## src/rtl/regfile_wb_arbiter.sv

```systemverilog
// rtl/regfile_wb_arbiter.sv - register-file writeback arbiter for LD/ALU/MD (optional bypass: WB_FWD_EN)
module regfile_wb_arbiter #(
   parameter int MAX_WAIT = 4,
   parameter int WCNT_W   = 3
) (
   input  logic        CLK,
   input  logic        RST,
   input  logic        ld_req,
   input  logic [4:0]  ld_rd,
   input  logic [31:0] ld_data,
   output logic        ld_ack,
   input  logic        alu_req,
   input  logic [4:0]  alu_rd,
   input  logic [31:0] alu_data,
   output logic        alu_ack,
   input  logic        md_req,
   input  logic [4:0]  md_rd,
   input  logic [31:0] md_data,
   output logic        md_ack,
   output logic        we,
   output logic [4:0]  waddr,
   output logic [31:0] wdata,
   output logic        conflict
`ifdef WB_FWD_EN
   ,
   input  logic [4:0]  rs_addr,
   input  logic [4:0]  rt_addr,
   output logic        fwd_rs_hit,
   output logic        fwd_rt_hit,
   output logic [31:0] fwd_rs_data,
   output logic [31:0] fwd_rt_data
`endif
);

   localparam logic [WCNT_W-1:0] WAIT_MAX = WCNT_W'(MAX_WAIT);

   logic [WCNT_W-1:0] ld_wcnt, alu_wcnt, md_wcnt;
   logic pend_ld, pend_alu, pend_md;
   logic starv_ld, starv_alu, starv_md;
   logic gnt_ld, gnt_alu, gnt_md;
   logic any_gnt, multi_pend;

   // Writes to r0 are discarded, so only nonzero destinations compete for the port.
   assign pend_ld  = ld_req  && (ld_rd  != 5'd0);
   assign pend_alu = alu_req && (alu_rd != 5'd0);
   assign pend_md  = md_req  && (md_rd  != 5'd0);

   assign starv_ld  = pend_ld  && (ld_wcnt  == WAIT_MAX);
   assign starv_alu = pend_alu && (alu_wcnt == WAIT_MAX);
   assign starv_md  = pend_md  && (md_wcnt  == WAIT_MAX);

   assign multi_pend = (pend_ld && pend_alu) || (pend_ld && pend_md) || (pend_alu && pend_md);
   assign any_gnt    = gnt_ld || gnt_alu || gnt_md;

   // Pick one winner: starved sources first, then LD > ALU > MD within each class.
   always_comb begin
      gnt_ld  = 1'b0;
      gnt_alu = 1'b0;
      gnt_md  = 1'b0;
      if (starv_ld)       gnt_ld  = 1'b1;
      else if (starv_alu) gnt_alu = 1'b1;
      else if (starv_md)  gnt_md  = 1'b1;
      else if (pend_ld)   gnt_ld  = 1'b1;
      else if (pend_alu)  gnt_alu = 1'b1;
      else if (pend_md)   gnt_md  = 1'b1;
   end

   // r0 requests are acknowledged immediately alongside whichever source wins the port.
   always_comb begin
      ld_ack  = RST && (gnt_ld  || (ld_req  && (ld_rd  == 5'd0)));
      alu_ack = RST && (gnt_alu || (alu_req && (alu_rd == 5'd0)));
      md_ack  = RST && (gnt_md  || (md_req  && (md_rd  == 5'd0)));
   end

   function automatic logic [WCNT_W-1:0] next_wcnt(input logic [WCNT_W-1:0] cnt,
                                                  input logic req, input logic ack);
      if (!req || ack)
         return '0;
      else if (cnt == WAIT_MAX)
         return cnt;
      else
         return cnt + WCNT_W'(1);
   endfunction

   // Count consecutive denied cycles per source, saturating at the starvation threshold.
   always_ff @(posedge CLK) begin
      if (!RST) begin
         ld_wcnt  <= '0;
         alu_wcnt <= '0;
         md_wcnt  <= '0;
      end else begin
         ld_wcnt  <= next_wcnt(ld_wcnt,  ld_req,  ld_ack);
         alu_wcnt <= next_wcnt(alu_wcnt, alu_req, alu_ack);
         md_wcnt  <= next_wcnt(md_wcnt,  md_req,  md_ack);
      end
   end

   // Registered write port; address and data hold when nothing is granted.
   always_ff @(posedge CLK) begin
      if (!RST) begin
         we       <= 1'b0;
         waddr    <= 5'd0;
         wdata    <= 32'd0;
         conflict <= 1'b0;
      end else begin
         we       <= any_gnt;
         conflict <= multi_pend;
         if (gnt_ld) begin
            waddr <= ld_rd;
            wdata <= ld_data;
         end else if (gnt_alu) begin
            waddr <= alu_rd;
            wdata <= alu_data;
         end else if (gnt_md) begin
            waddr <= md_rd;
            wdata <= md_data;
         end
      end
   end

`ifdef WB_FWD_EN
   // Bypass the write landing this cycle to decode's source operands.
   always_comb begin
      fwd_rs_hit  = we && (waddr == rs_addr) && (rs_addr != 5'd0);
      fwd_rt_hit  = we && (waddr == rt_addr) && (rt_addr != 5'd0);
      fwd_rs_data = fwd_rs_hit ? wdata : 32'd0;
      fwd_rt_data = fwd_rt_hit ? wdata : 32'd0;
   end
`endif

endmodule

```

## config.mk

```make
export PLATFORM = asap7
export DESIGN_NAME = regfile_wb_arbiter
export DESIGN_NICKNAME = d
export VERILOG_FILES = /design/src/rtl/regfile_wb_arbiter.sv
export SDC_FILE = /design/constraint.sdc
export NUM_CORES = 1
export LEC_CHECK = 0
export BUFFER_PORTS_ARGS = -buffer_cell BUFx4_ASAP7_75t_R
export CAP_MARGIN = 20
export CORE_MARGIN = 1.5
export CORE_UTILIZATION = 45
export CORNER = BC
export DETAILED_ROUTE_END_ITERATION = 6
export PLACE_DENSITY = 0.88
export SLEW_MARGIN = 20
export SYNTH_ARGS = -nofsm -noshare
export SYNTH_HDL_FRONTEND = slang
export SYNTH_SLANG_ARGS = --single-unit
```

## constraint.sdc

```tcl
# times in ps, capacitances in fF
create_clock -name CLK -period 250 [get_ports CLK]
set_clock_uncertainty 15 [all_clocks]
set_input_delay 12.5 -clock CLK [delete_from_list [all_inputs] [get_ports CLK]]
set_output_delay 12.5 -clock CLK [all_outputs]
set_load 3 [all_outputs]
```

==> results.rst, run 1 <==
.. list-table::
   :header-rows: 1

   * - Metric
     - Value
   * - H-tree lvl count
     - 2
   * - Most used flip-flop cell after synthesis
     - DFFHQNx1_ASAP7_75t_R
   * - Seq/Total Area, Yosys
     - 31.26%
   * - Final-report max-slew violation count
     - 0
   * - TritonRoute pass-1 iters
     - 4
   * - Input/output buffers
     - 157
   * - Share of flip-flops with an asynchronous set or reset after synthesis
     - 0%
   * - Clock root buffer
     - BUFx2_ASAP7_75t_R
   * - Via density
     - 6.454
   * - Min-Delay Startpoint
     - alu_data[14]
   * - Endpoint kind of the worst setup timing path
     - flop
   * - Maximum resistive drop on vdd
     - 4.359 mV
   * - Run status
     - complete, no violations
   * - Worst slew margin relative to its limit
     - 77.36%
   * - Count of buffering cells on the critical path with inverters included
     - 4
   * - Dominant cell by count in the synthesized netlist
     - INVx1_ASAP7_75t_R
   * - Average wire length per cell after detail routing
     - 1.926 um
   * - Die Y
     - 12.97 um
   * - Net count of the mapped netlist
     - 480
   * - Syn avg cell area
     - 0.1230 sq um
   * - Clock sink total
     - 48
   * - Fraction of layout instances using a drive strength above 1
     - 51.40%
   * - Data arrival, critical path
     - 264 ps
   * - Synthesized netlist cell count
     - 364
   * - Family of cells with the greatest summed delay on the critical path
     - compound AO/OA/AOI/OAI gates
   * - Cell with the biggest individual delay on the critical path
     - DFFHQNx2_ASAP7_75t_R
   * - Post-route worst setup slack
     - 6.285 ps
   * - Count of inserted antenna diode cells
     - 0
   * - DP HPWL
     - 971.3 um
   * - Signed area change from the synthesized netlist to the final layout
     - 63.07%
   * - Total via count in the routed design
     - 4621
   * - Required time worst endpoint
     - 270 ps
   * - Placed cells
     - 582
   * - Reg2reg start
     - alu_wcnt[0]
   * - Nature of the critical path startpoint
     - flop
   * - Number of remaining DRC errors
     - 0
   * - Power per unit of standard cell area
     - 11350 mW/mm^2
   * - Antenna-violating nets left
     - 0
   * - Global-route wire length before repair
     - 2170 um
   * - Layout Cells excl Fill
     - 716
   * - Detailed Route WL
     - 1379 um
   * - Lkg Pwr
     - 39.50 nW
   * - Leading area contributor after synthesis
     - DFFHQNx1_ASAP7_75t_R
   * - Total Power Consumption
     - 0.8284 mW
   * - Max-cap violation count
     - 0
   * - Vias in the first global route
     - 4664
   * - Layout net count
     - 759
   * - Overflow left after global routing
     - 0
   * - Slowest Stage Delay on Critical Path
     - 50 ps
   * - Final number of hold-violating endpoints
     - 0
   * - Die Wd
     - 12.97 um
   * - CP Max Fanout
     - 39
   * - Register area
     - 14.01 sq um
   * - Count of cells along the worst hold path
     - 5
   * - Top cells by instance count after synthesis
     - 123 x INVx1_ASAP7_75t_R, 48 x DFFHQNx1_ASAP7_75t_R, 38 x AO221x1_ASAP7_75t_R, 38 x AOI221x1_ASAP7_75t_R, 37 x AOI21x1_ASAP7_75t_R
   * - Insertion delay to the later sink of the worst-skew pair
     - 43 ps
   * - Number of synthesis warnings
     - 1
   * - Flip-flop and latch count after synthesis
     - 48
   * - Total routed wire length on the M2 layer
     - 451 um
   * - Clock-pin transition on the worst setup and hold timing paths
     - 33 ps
   * - Core Rows
     - 36
   * - Detailed Route Iter0 Violations
     - 63
   * - Area of the mapped netlist
     - 44.78 sq um
   * - Die footprint
     - 168.3 sq um
   * - M3 wire len
     - 673 um
   * - Tmin final
     - 243.7 ps
   * - Post-Place Worst Slack
     - 19.72 ps
   * - FF-to-FF path depth
     - 9
   * - Top-Level Pins
     - 158
   * - Worst-margin pin slew
     - 72.46 ps
   * - Routed length on M4
     - 150 um
   * - Num CTS Buffers
     - 5
   * - Number of filler cells placed in the layout
     - 390
   * - Share of the cycle needed by the critical path after routing
     - 97.49%
   * - Leading post-synthesis cells by cell area
     - DFFHQNx1_ASAP7_75t_R 31%, AOI221x1_ASAP7_75t_R 17%, AO221x1_ASAP7_75t_R 12%
   * - Cells along the critical path
     - NAND2x2, BUFx3, AOI211x1, AOI221x1, BUFx3, BUFx6f, AO221x1, AOI221x1, BUFx2
   * - Tot GR Track Use
     - 9.869%
   * - Pin count of the biggest net entering global routing
     - 40
   * - Clock tree from TritonCTS
     - done
   * - Max Freq
     - 4.103 GHz
   * - Routability cong.
     - 0.5321
   * - Worst Path Class, Setup
     - reg2reg
   * - Maximum clock insertion buffer count
     - 2
   * - Kind of path behind the tightest hold check
     - in2reg
   * - Portion of synthesized cell area occupied by the leading cell type
     - 31.26%
   * - Multi-input gate area
     - 23.40 sq um
   * - Finish-stage setup viols
     - 0
   * - Core Region
     - 96.58 sq um
   * - Number of distinct library cell variants in the gate-level netlist after synthesis
     - 24
   * - Starting density of the core
     - 46.36%
   * - Reg2reg end
     - wdata[25]
   * - Reg2reg setup slack
     - 6 ps
   * - End of the worst hold path
     - wdata[14]
[area by class of cell]
type	instances	share of cell area (%)
repair buffers	301	37.20
multi-input cells	164	32.05
flip-flops and latches	48	19.19
clock buffers	8	1.298
well taps	72	2.875
inverters	123	7.388
[cell usage in the layout (no fill, tap or decap), drive strengths merged, types with 4 or more instances in the layout]
| cell | synthesis | final |
|---|---|---|
| AND5 | 5 | 5 |
| AOI221 | 38 | 38 |
| AO221 | 38 | 38 |
| DFFHQN | 48 | 48 |
| OR3 | 4 | 4 |
| AOI21 | 37 | 37 |
| AND3 | 4 | 4 |
| NAND2 | 4 | 4 |
| AND2 | 7 | 7 |
| INV | 123 | 123 |
| AO21 | 4 | 4 |
| BUF | 29 | 309 |
[where the power goes]
part	switching, mW	total [mW]	internal (mW)
sequential	0.0160	0.330	0.314
clock	0.0978	0.189	0.0914
combinational	0.131	0.309	0.178
[registers in the layout, indices dropped and copies added (netlist names)]
name / count
ld_wcnt: 3
alu_wcnt: 3
waddr: 5
we: 1
conflict: 1
md_wcnt: 3
wdata: 32
[stage by stage]
| stage | hold WS [ps] | utilization, % | cell area [sq um] | setup TNS [ps] |
|---|---|---|---|---|
| 6_report | 1.734 | 75.60 | 73.02 | 0 |
| 3_5_place_dp | 21.98 | 64.63 | 62.42 | 0 |
| 4_1_cts | 1.558 | 75.48 | 72.90 | 0 |
| 5_1_grt | 1.125 | 75.60 | 73.02 | -0.8908 |
| 2_1_floorplan | 5.182 | - | 44.78 | 0 |
| 3_3_place_gp | 21.37 | 64.63 | 62.42 | 0 |
[layer usage]
layer  track usage [%]  part of all wire (%)  up-vias
M1                   -                     -     1819
M2               20.37                    33     2379
M3               20.47                    49      325
M4               3.168                    11       98
M5               4.041                   7.5        0
M6                   0                     0        0
M7                   0                     0        -
[worst register-to-register path, stage by stage, from the launching register on]
cell and delay [ps]:
DFFHQNx2_ASAP7_75t_R 50, NAND2x2_ASAP7_75t_R 12, BUFx3_ASAP7_75t_R 15, AOI211x1_ASAP7_75t_R 11, AOI221x1_ASAP7_75t_R 18, BUFx3_ASAP7_75t_R 20
BUFx6f_ASAP7_75t_R 20, AO221x1_ASAP7_75t_R 48, AOI221x1_ASAP7_75t_R 11, BUFx2_ASAP7_75t_R 17
[repair_timing]
| action | 4_1_cts | 5_1_grt |
|---|---|---|
| resized for setup | 5 | 2 |
| cloned | 0 | 0 |
| endpoints found under the setup margin | 2 | 2 |
| pin swaps | 3 | 1 |
| hold buffers | 117 | 0 |
| setup buffers | 8 | 1 |
| endpoints found under the hold margin | 46 | 0 |
[how the worst max path moves through the flow]
stage | start | endpoint | depth (start not counted)
2_1_floorplan | alu_wcnt[0] | wdata[2] | 6
3_3_place_gp | md_wcnt[2] | ld_wcnt[0] | 6
3_5_place_dp | md_wcnt[2] | ld_wcnt[0] | 6
4_1_cts | alu_wcnt[0] | ld_ack | 8
5_1_grt | alu_wcnt[0] | ld_ack | 8
6_report | alu_wcnt[0] | wdata[25] | 9
[cells by family after synthesis]
group                      Yosys count  synth area share [%]
and+or+nand+nor                     33                 7.034
adders and majority gates            1                0.2931
DFF                                 48                 31.26
buffers and inverters              152                 17.03
AOI/OAI and AO/OA                  127                 43.31
xor gates and xnor gates             3                 1.075
Power figures use the tool's default switching activity.
==> run 2: changes to the inputs <==
- CORE_UTILIZATION: 45 -> 49
- PLACE_DENSITY: 0.88 -> 0.93
- RECOVER_POWER: unset -> 100
- SLEW_MARGIN: 20 -> 0
==> run 2 against run 1 <==
- the run now ends with negative setup slack unresolved
- first-iteration DRC count up 83%
- global-route usage up 1.7 points
- register-to-register slack worse by 6 ps
- maximum frequency down 2.5%
- sequential power about the same
- die area down 6.3%
- critical path depth down 1
- total power down 2.4%
==> results.rst, run 2 (synthesis gave the netlist of run 1 again) <==
.. list-table::
   :header-rows: 1

   * - Metric
     - Value
   * - Clock sink total
     - 48 (unchanged)
   * - Pin count of the biggest net entering global routing
     - 38 (-5.0%)
   * - Max-cap violation count
     - 0 (unchanged)
   * - Placed cells
     - 575 (-1.2%)
   * - CP Max Fanout
     - 20 (-49%)
   * - Total routed wire length on the M2 layer
     - 490 um (+8.6%)
   * - Share of the cycle needed by the critical path after routing
     - 100.0% (+2.5 points)
   * - Most common library cell in the layout ignoring fill and taps
     - BUFx4_ASAP7_75t_R
   * - Die Y
     - 12.56 um (-3.2%)
   * - Number of filler cells placed in the layout
     - 326 (-16%)
   * - Starting density of the core
     - 51.32% (+5.0 points)
   * - Kind of path behind the tightest hold check
     - in2reg
   * - Die footprint
     - 157.7 sq um (-6.3%)
   * - Signed area change from the synthesized netlist to the final layout
     - 62.78%
   * - Num CTS Buffers
     - 5 (unchanged)
   * - Unrepaired setup endpoints after global routing
     - yes
   * - Run status
     - complete, but fails checks
   * - Max Freq
     - 4.000 GHz (-2.5%)
   * - Final number of hold-violating endpoints
     - 0 (unchanged)
   * - Multi-input gate area
     - 23.42 sq um (about the same)
   * - Routability cong.
     - 0.5628 (+5.8%)
   * - Number of flip-flops in the largest register
     - 32 (unchanged)
   * - Tot GR Track Use
     - 11.58% (+1.7 points)
   * - Registers with the most flip-flops
     - wdata: 32 flops, waddr: 5 flops
   * - Detailed Route Iter0 Violations
     - 115 (+83%)
   * - Post-route worst setup slack
     - -0.007383 ps (-6.292 ps)
   * - Post-Place Worst Slack
     - 20.74 ps (+1.021 ps)
   * - Layout Cells excl Fill
     - 711 (-0.70%)
   * - Core Rows
     - 34 (-5.6%)
   * - M3 wire len
     - 794 um (+18%)
   * - Overflow left after global routing
     - 0 (unchanged)
   * - Power per unit of standard cell area
     - 11090 mW/mm^2 (-2.2%)
   * - H-tree lvl count
     - 2 (unchanged)
   * - Final TNS setup
     - -0.007383 ps (-0.007383 ps)
   * - Register area
     - 14.03 sq um (+0.10%)
   * - Worst-margin pin slew
     - 82.92 ps (+10.47 ps)
   * - Top-Level Pins
     - 158 (unchanged)
   * - Hold slack
     - 1.579 ps (-0.1544 ps)
   * - Detailed Route WL
     - 1566 um (+14%)
   * - Die Wd
     - 12.56 um (-3.2%)
   * - Worst slew margin relative to its limit
     - 74.09% (-3.3 points)
   * - TritonRoute pass-1 iters
     - 4 (unchanged)
   * - Core Region
     - 87.25 sq um (-9.7%)
   * - Tmin final
     - 250.0 ps (+6.292 ps)
   * - Lkg Pwr
     - 39.51 nW (about the same)
   * - Average wire length per cell after detail routing
     - 2.203 um (+14%)
   * - Routed length on M4
     - 166 um (+11%)
   * - Insertion delay to the later sink of the worst-skew pair
     - 42 ps (about the same)
   * - Clock-pin transition on the worst setup and hold timing paths
     - 34 ps (about the same)
   * - Core utilization of the finished layout
     - 83.54% (+7.9 points)
   * - Number of remaining DRC errors
     - 0 (unchanged)
   * - Layout net count
     - 758 (-0.13%)
   * - Vias in the first global route
     - 4773 (+2.3%)
   * - Total Power Consumption
     - 0.8084 mW (-2.4%)
   * - Total via count in the routed design
     - 4803 (+3.9%)
   * - Largest reg by FF count
     - wdata
   * - Final-report max-slew violation count
     - 0 (unchanged)
   * - Most frequent cells in the layout
     - 156 x BUFx4_ASAP7_75t_R, 127 x BUFx2_ASAP7_75t_R, 123 x INVx1_ASAP7_75t_R
   * - Endpoint kind of the worst setup timing path
     - flop
   * - Cell area reported after detailed placement
     - 62.15 sq um (-0.42%)
   * - Violated checks
     - negative setup slack
   * - Cell area after layout
     - 72.89 sq um (-0.18%)
   * - Worst Path Class, Setup
     - reg2reg
   * - DP HPWL
     - 996.1 um (+2.6%)
   * - Count of inserted antenna diode cells
     - 0 (unchanged)
   * - Maximum resistive drop on vdd
     - 4.304 mV (-1.3%)
   * - Clock tree from TritonCTS
     - done
   * - Required time worst endpoint
     - 271 ps (about the same)
   * - Global-route wire length before repair
     - 2432 um (+12%)
   * - Fraction of layout instances using a drive strength above 1
     - 51.48% (+0.080 points)
   * - Via density
     - 6.755 (+4.7%)
   * - Data arrival, critical path
     - 271 ps (+7 ps)
   * - Antenna-violating nets left
     - 0 (unchanged)
   * - Nature of the critical path startpoint
     - flop
   * - Finish-stage setup viols
     - 1 (+1)
   * - Clock root buffer
     - BUFx2_ASAP7_75t_R
   * - Maximum clock insertion buffer count
     - 2 (unchanged)
   * - Input/output buffers
     - 157 (unchanged)
==> run 2: per-layer routing <==
layer	vias to the layer above	track usage [%]	share of wire, %
M4	106	3.559	11
M3	381	24.99	51
M1	1817	-	-
M2	2497	22.67	31
M6	0	0	0
M5	2	4.816	7.3
M7	-	0	0
==> run 2: final timing paths <==
path	start	to	slack (ps)	cells after the start
max	ld_wcnt[1]	wdata[15]	-0.007	8
min	alu_data[21]	wdata[21]	2	5
max reg2reg	ld_wcnt[1]	wdata[15]	-0.007	8
min reg2reg	wdata[20]	wdata[20]	33	1
==> run 2: layout make-up <==
class	count	area share, %
Clock inverter	1	0.1000
Clock buffer	7	0.9202
Tap cell	68	2.721
Multi-Input combinational cell	164	32.13
Inverter	123	7.381
Timing Repair Buffer	300	37.51
Sequential cell	48	19.24
==> run 2: timing repair <==
item / 4_1_cts / 5_1_grt
gates cloned: 1 / 0
endpoints found under the hold margin: 46 / 0
setup buffers: 8 / 2
resized for setup: 6 / 5
pin swaps: 2 / 3
hold buffers: 118 / 0
endpoints found under the setup margin: 2 / 17
==> run 2: critical path, cell delays in order (launching register included) <==
cell	delay (ps)
DFFHQNx1_ASAP7_75t_R	52
AND2x2_ASAP7_75t_R	24
AO211x2_ASAP7_75t_R	18
AO221x2_ASAP7_75t_R	26
BUFx3_ASAP7_75t_R	15
BUFx2_ASAP7_75t_R	28
AO221x1_ASAP7_75t_R	30
AOI221x1_ASAP7_75t_R	13
BUFx2_ASAP7_75t_R	17
==> run 2: report_power, final <==
part / total, mW / internal [mW] / switching, mW
sequential: 0.331 / 0.314 / 0.0167
combinational: 0.315 / 0.179 / 0.136
clock: 0.162 / 0.0622 / 0.100
total: 0.808 / 0.555 / 0.253
==> run 3: changes to the inputs <==
- TNS_END_PERCENT: unset -> 1
==> run 3 against run 2 <==
- the flow now finishes without violations
- cell count increased by 0.42%
- sequential share of layout area about the same
- sequential power about the same
- utilization increased by 0.13 points
- combinational power about the same
- critical endpoint is now ld_ack
==> results.rst, run 3 (synthesis gave the netlist of run 1 again) <==
.. list-table::
   :header-rows: 1

   * - Metric
     - Value
   * - Via density
     - 6.749 (about the same)
   * - H-tree lvl count
     - 2 (unchanged)
   * - Cell area after layout
     - 73.00 sq um (+0.16%)
   * - CP Max Fanout
     - 5 (-75%)
   * - Tot GR Track Use
     - 11.35% (-0.24 points)
   * - Core Region
     - 87.25 sq um (unchanged)
   * - Run status
     - complete, no violations
   * - Max-cap violation count
     - 0 (unchanged)
   * - Kind of path behind the tightest hold check
     - in2reg
   * - Finish-stage setup viols
     - 0 (-1)
   * - Count of inserted antenna diode cells
     - 0 (unchanged)
   * - Die Wd
     - 12.56 um (unchanged)
   * - Total routed wire length on the M2 layer
     - 468 um (-4.5%)
   * - Register area
     - 14.03 sq um (unchanged)
   * - Clock-pin transition on the worst setup and hold timing paths
     - 34 ps (about the same)
   * - TritonRoute pass-1 iters
     - 4 (unchanged)
   * - Final number of hold-violating endpoints
     - 0 (unchanged)
   * - Worst Path Class, Setup
     - reg2out
   * - Die Y
     - 12.56 um (unchanged)
   * - Detailed Route Iter0 Violations
     - 115 (unchanged)
   * - Max Freq
     - 4.008 GHz (+0.19%)
   * - Largest reg by FF count
     - wdata
   * - Starting density of the core
     - 51.32% (unchanged)
   * - Cell area reported after detailed placement
     - 62.15 sq um (unchanged)
   * - Required time worst endpoint
     - 223 ps (-48 ps)
   * - Overflow left after global routing
     - 0 (unchanged)
   * - Power per unit of standard cell area
     - 11050 mW/mm^2 (-0.35%)
   * - Maximum resistive drop on vdd
     - 4.166 mV (-3.2%)
   * - Clock sink total
     - 48 (unchanged)
   * - Clock tree from TritonCTS
     - done
   * - Number of filler cells placed in the layout
     - 319 (-2.1%)
   * - Core Rows
     - 34 (unchanged)
   * - Post-route worst setup slack
     - 0.4719 ps (+0.4792 ps)
   * - Worst-margin pin slew
     - 90.37 ps (+7.447 ps)
   * - Average wire length per cell after detail routing
     - 2.154 um (-2.2%)
   * - Registers with the most flip-flops
     - wdata: 32 flops, waddr: 5 flops
   * - Total via count in the routed design
     - 4819 (+0.33%)
   * - Pin count of the biggest net entering global routing
     - 38 (unchanged)
   * - Worst slew margin relative to its limit
     - 71.76% (-2.3 points)
   * - Data arrival, critical path
     - 222 ps (-49 ps)
   * - Layout net count
     - 761 (+0.40%)
   * - Number of flip-flops in the largest register
     - 32 (unchanged)
   * - Maximum clock insertion buffer count
     - 2 (unchanged)
   * - Clock root buffer
     - BUFx2_ASAP7_75t_R
   * - Post-Place Worst Slack
     - 20.74 ps (unchanged)
   * - Lkg Pwr
     - 39.66 nW (+0.38%)
   * - Most frequent cells in the layout
     - 155 x BUFx4_ASAP7_75t_R, 126 x BUFx2_ASAP7_75t_R, 123 x INVx1_ASAP7_75t_R
   * - Tmin final
     - 249.5 ps (-0.4792 ps)
   * - Die footprint
     - 157.7 sq um (unchanged)
   * - Signed area change from the synthesized netlist to the final layout
     - 63.04%
   * - Nature of the critical path startpoint
     - flop
   * - Insertion delay to the later sink of the worst-skew pair
     - 42 ps (about the same)
   * - Endpoint kind of the worst setup timing path
     - primary output
   * - Antenna-violating nets left
     - 0 (unchanged)
   * - Most common library cell in the layout ignoring fill and taps
     - BUFx4_ASAP7_75t_R
   * - Global-route wire length before repair
     - 2397 um (-1.4%)
   * - M3 wire len
     - 774 um (-2.5%)
   * - Detailed Route WL
     - 1538 um (-1.8%)
   * - Routability cong.
     - 0.5628 (unchanged)
   * - Final-report max-slew violation count
     - 0 (unchanged)
   * - Unrepaired setup endpoints after global routing
     - yes
   * - Fraction of layout instances using a drive strength above 1
     - 51.70% (+0.23 points)
   * - Number of remaining DRC errors
     - 0 (unchanged)
   * - Share of the cycle needed by the critical path after routing
     - 99.81% (-0.19 points)
   * - Routed length on M4
     - 193 um (+16%)
   * - Input/output buffers
     - 157 (unchanged)
   * - Num CTS Buffers
     - 5 (unchanged)
   * - DP HPWL
     - 996.1 um (unchanged)
   * - Vias in the first global route
     - 4719 (-1.1%)
   * - Top-Level Pins
     - 158 (unchanged)
   * - Multi-input gate area
     - 23.42 sq um (unchanged)
[run 3: critical path, stage by stage, from the launching register on]
cell and delay, ps:
DFFHQNx1_ASAP7_75t_R 50, INVx1_ASAP7_75t_R 14, OR3x1_ASAP7_75t_R 20, AOI221x1_ASAP7_75t_R 25
BUFx6f_ASAP7_75t_R 22, AO21x1_ASAP7_75t_R 17, AND2x2_ASAP7_75t_R 15, BUFx6f_ASAP7_75t_R 13
[run 3: metal layers]
metal,global-route usage [%],vias to the layer above
M6,0,0
M3,23.92,412
M4,3.756,104
M2,22.69,2478
M5,4.639,2
M1,-,1823
M7,0,-
[run 3: cell type report]
type | count | area share, %
timing repair buffer | 303 | 37.61
multi-input combinational | 164 | 32.08
sequential | 48 | 19.21
inverter | 123 | 7.370
tap | 68 | 2.716
clock buffer | 7 | 0.9187
clock inverter | 1 | 0.09986
[run 3: timing repair]
item / 4_1_cts / 5_1_grt
hold buffers: 117 / 0
cloned: 1 / 1
setup buffers: 7 / 5
endpoints found under the setup margin: 2 / 2
resized for setup: 7 / 3
pin swaps: 2 / 4
endpoints found under the hold margin: 46 / 0
[run 3: power breakdown]
group          internal (mW)  total, mW  switching, mW
Sequential             0.314      0.331         0.0166
Combinational          0.180      0.315          0.136
Clock                 0.0622      0.161         0.0987
Total                  0.556      0.807          0.251
[run 3: final timing paths]
| check | startpoint | slack (ps) | endpoint | cells past startpoint |
|---|---|---|---|---|
| max reg2reg | ld_wcnt[1] | 9 | wdata[15] | 7 |
| min | alu_data[21] | 2 | wdata[21] | 5 |
| min reg2reg | wdata[11] | 43 | wdata[11] | 2 |
| max | ld_wcnt[1] | 0.5 | ld_ack | 7 |
[run 3: through the flow]
stage | hold WS (ps) | power, mW | util [%] | setup TNS, ps | std cells
global route | 1.720 | 0.8276 | 83.67 | -4.711 | 714
global placement | 21.44 | 0.5905 | 71.24 | 0 | 575
detailed placement | 22.07 | 0.5944 | 71.24 | 0 | 575
floorplan | 5.182 | 0.4727 | - | 0 | 364
finish | 2.122 | 0.8069 | 83.67 | 0 | 714
CTS | 0.8984 | 0.7963 | 82.85 | 0 | 708
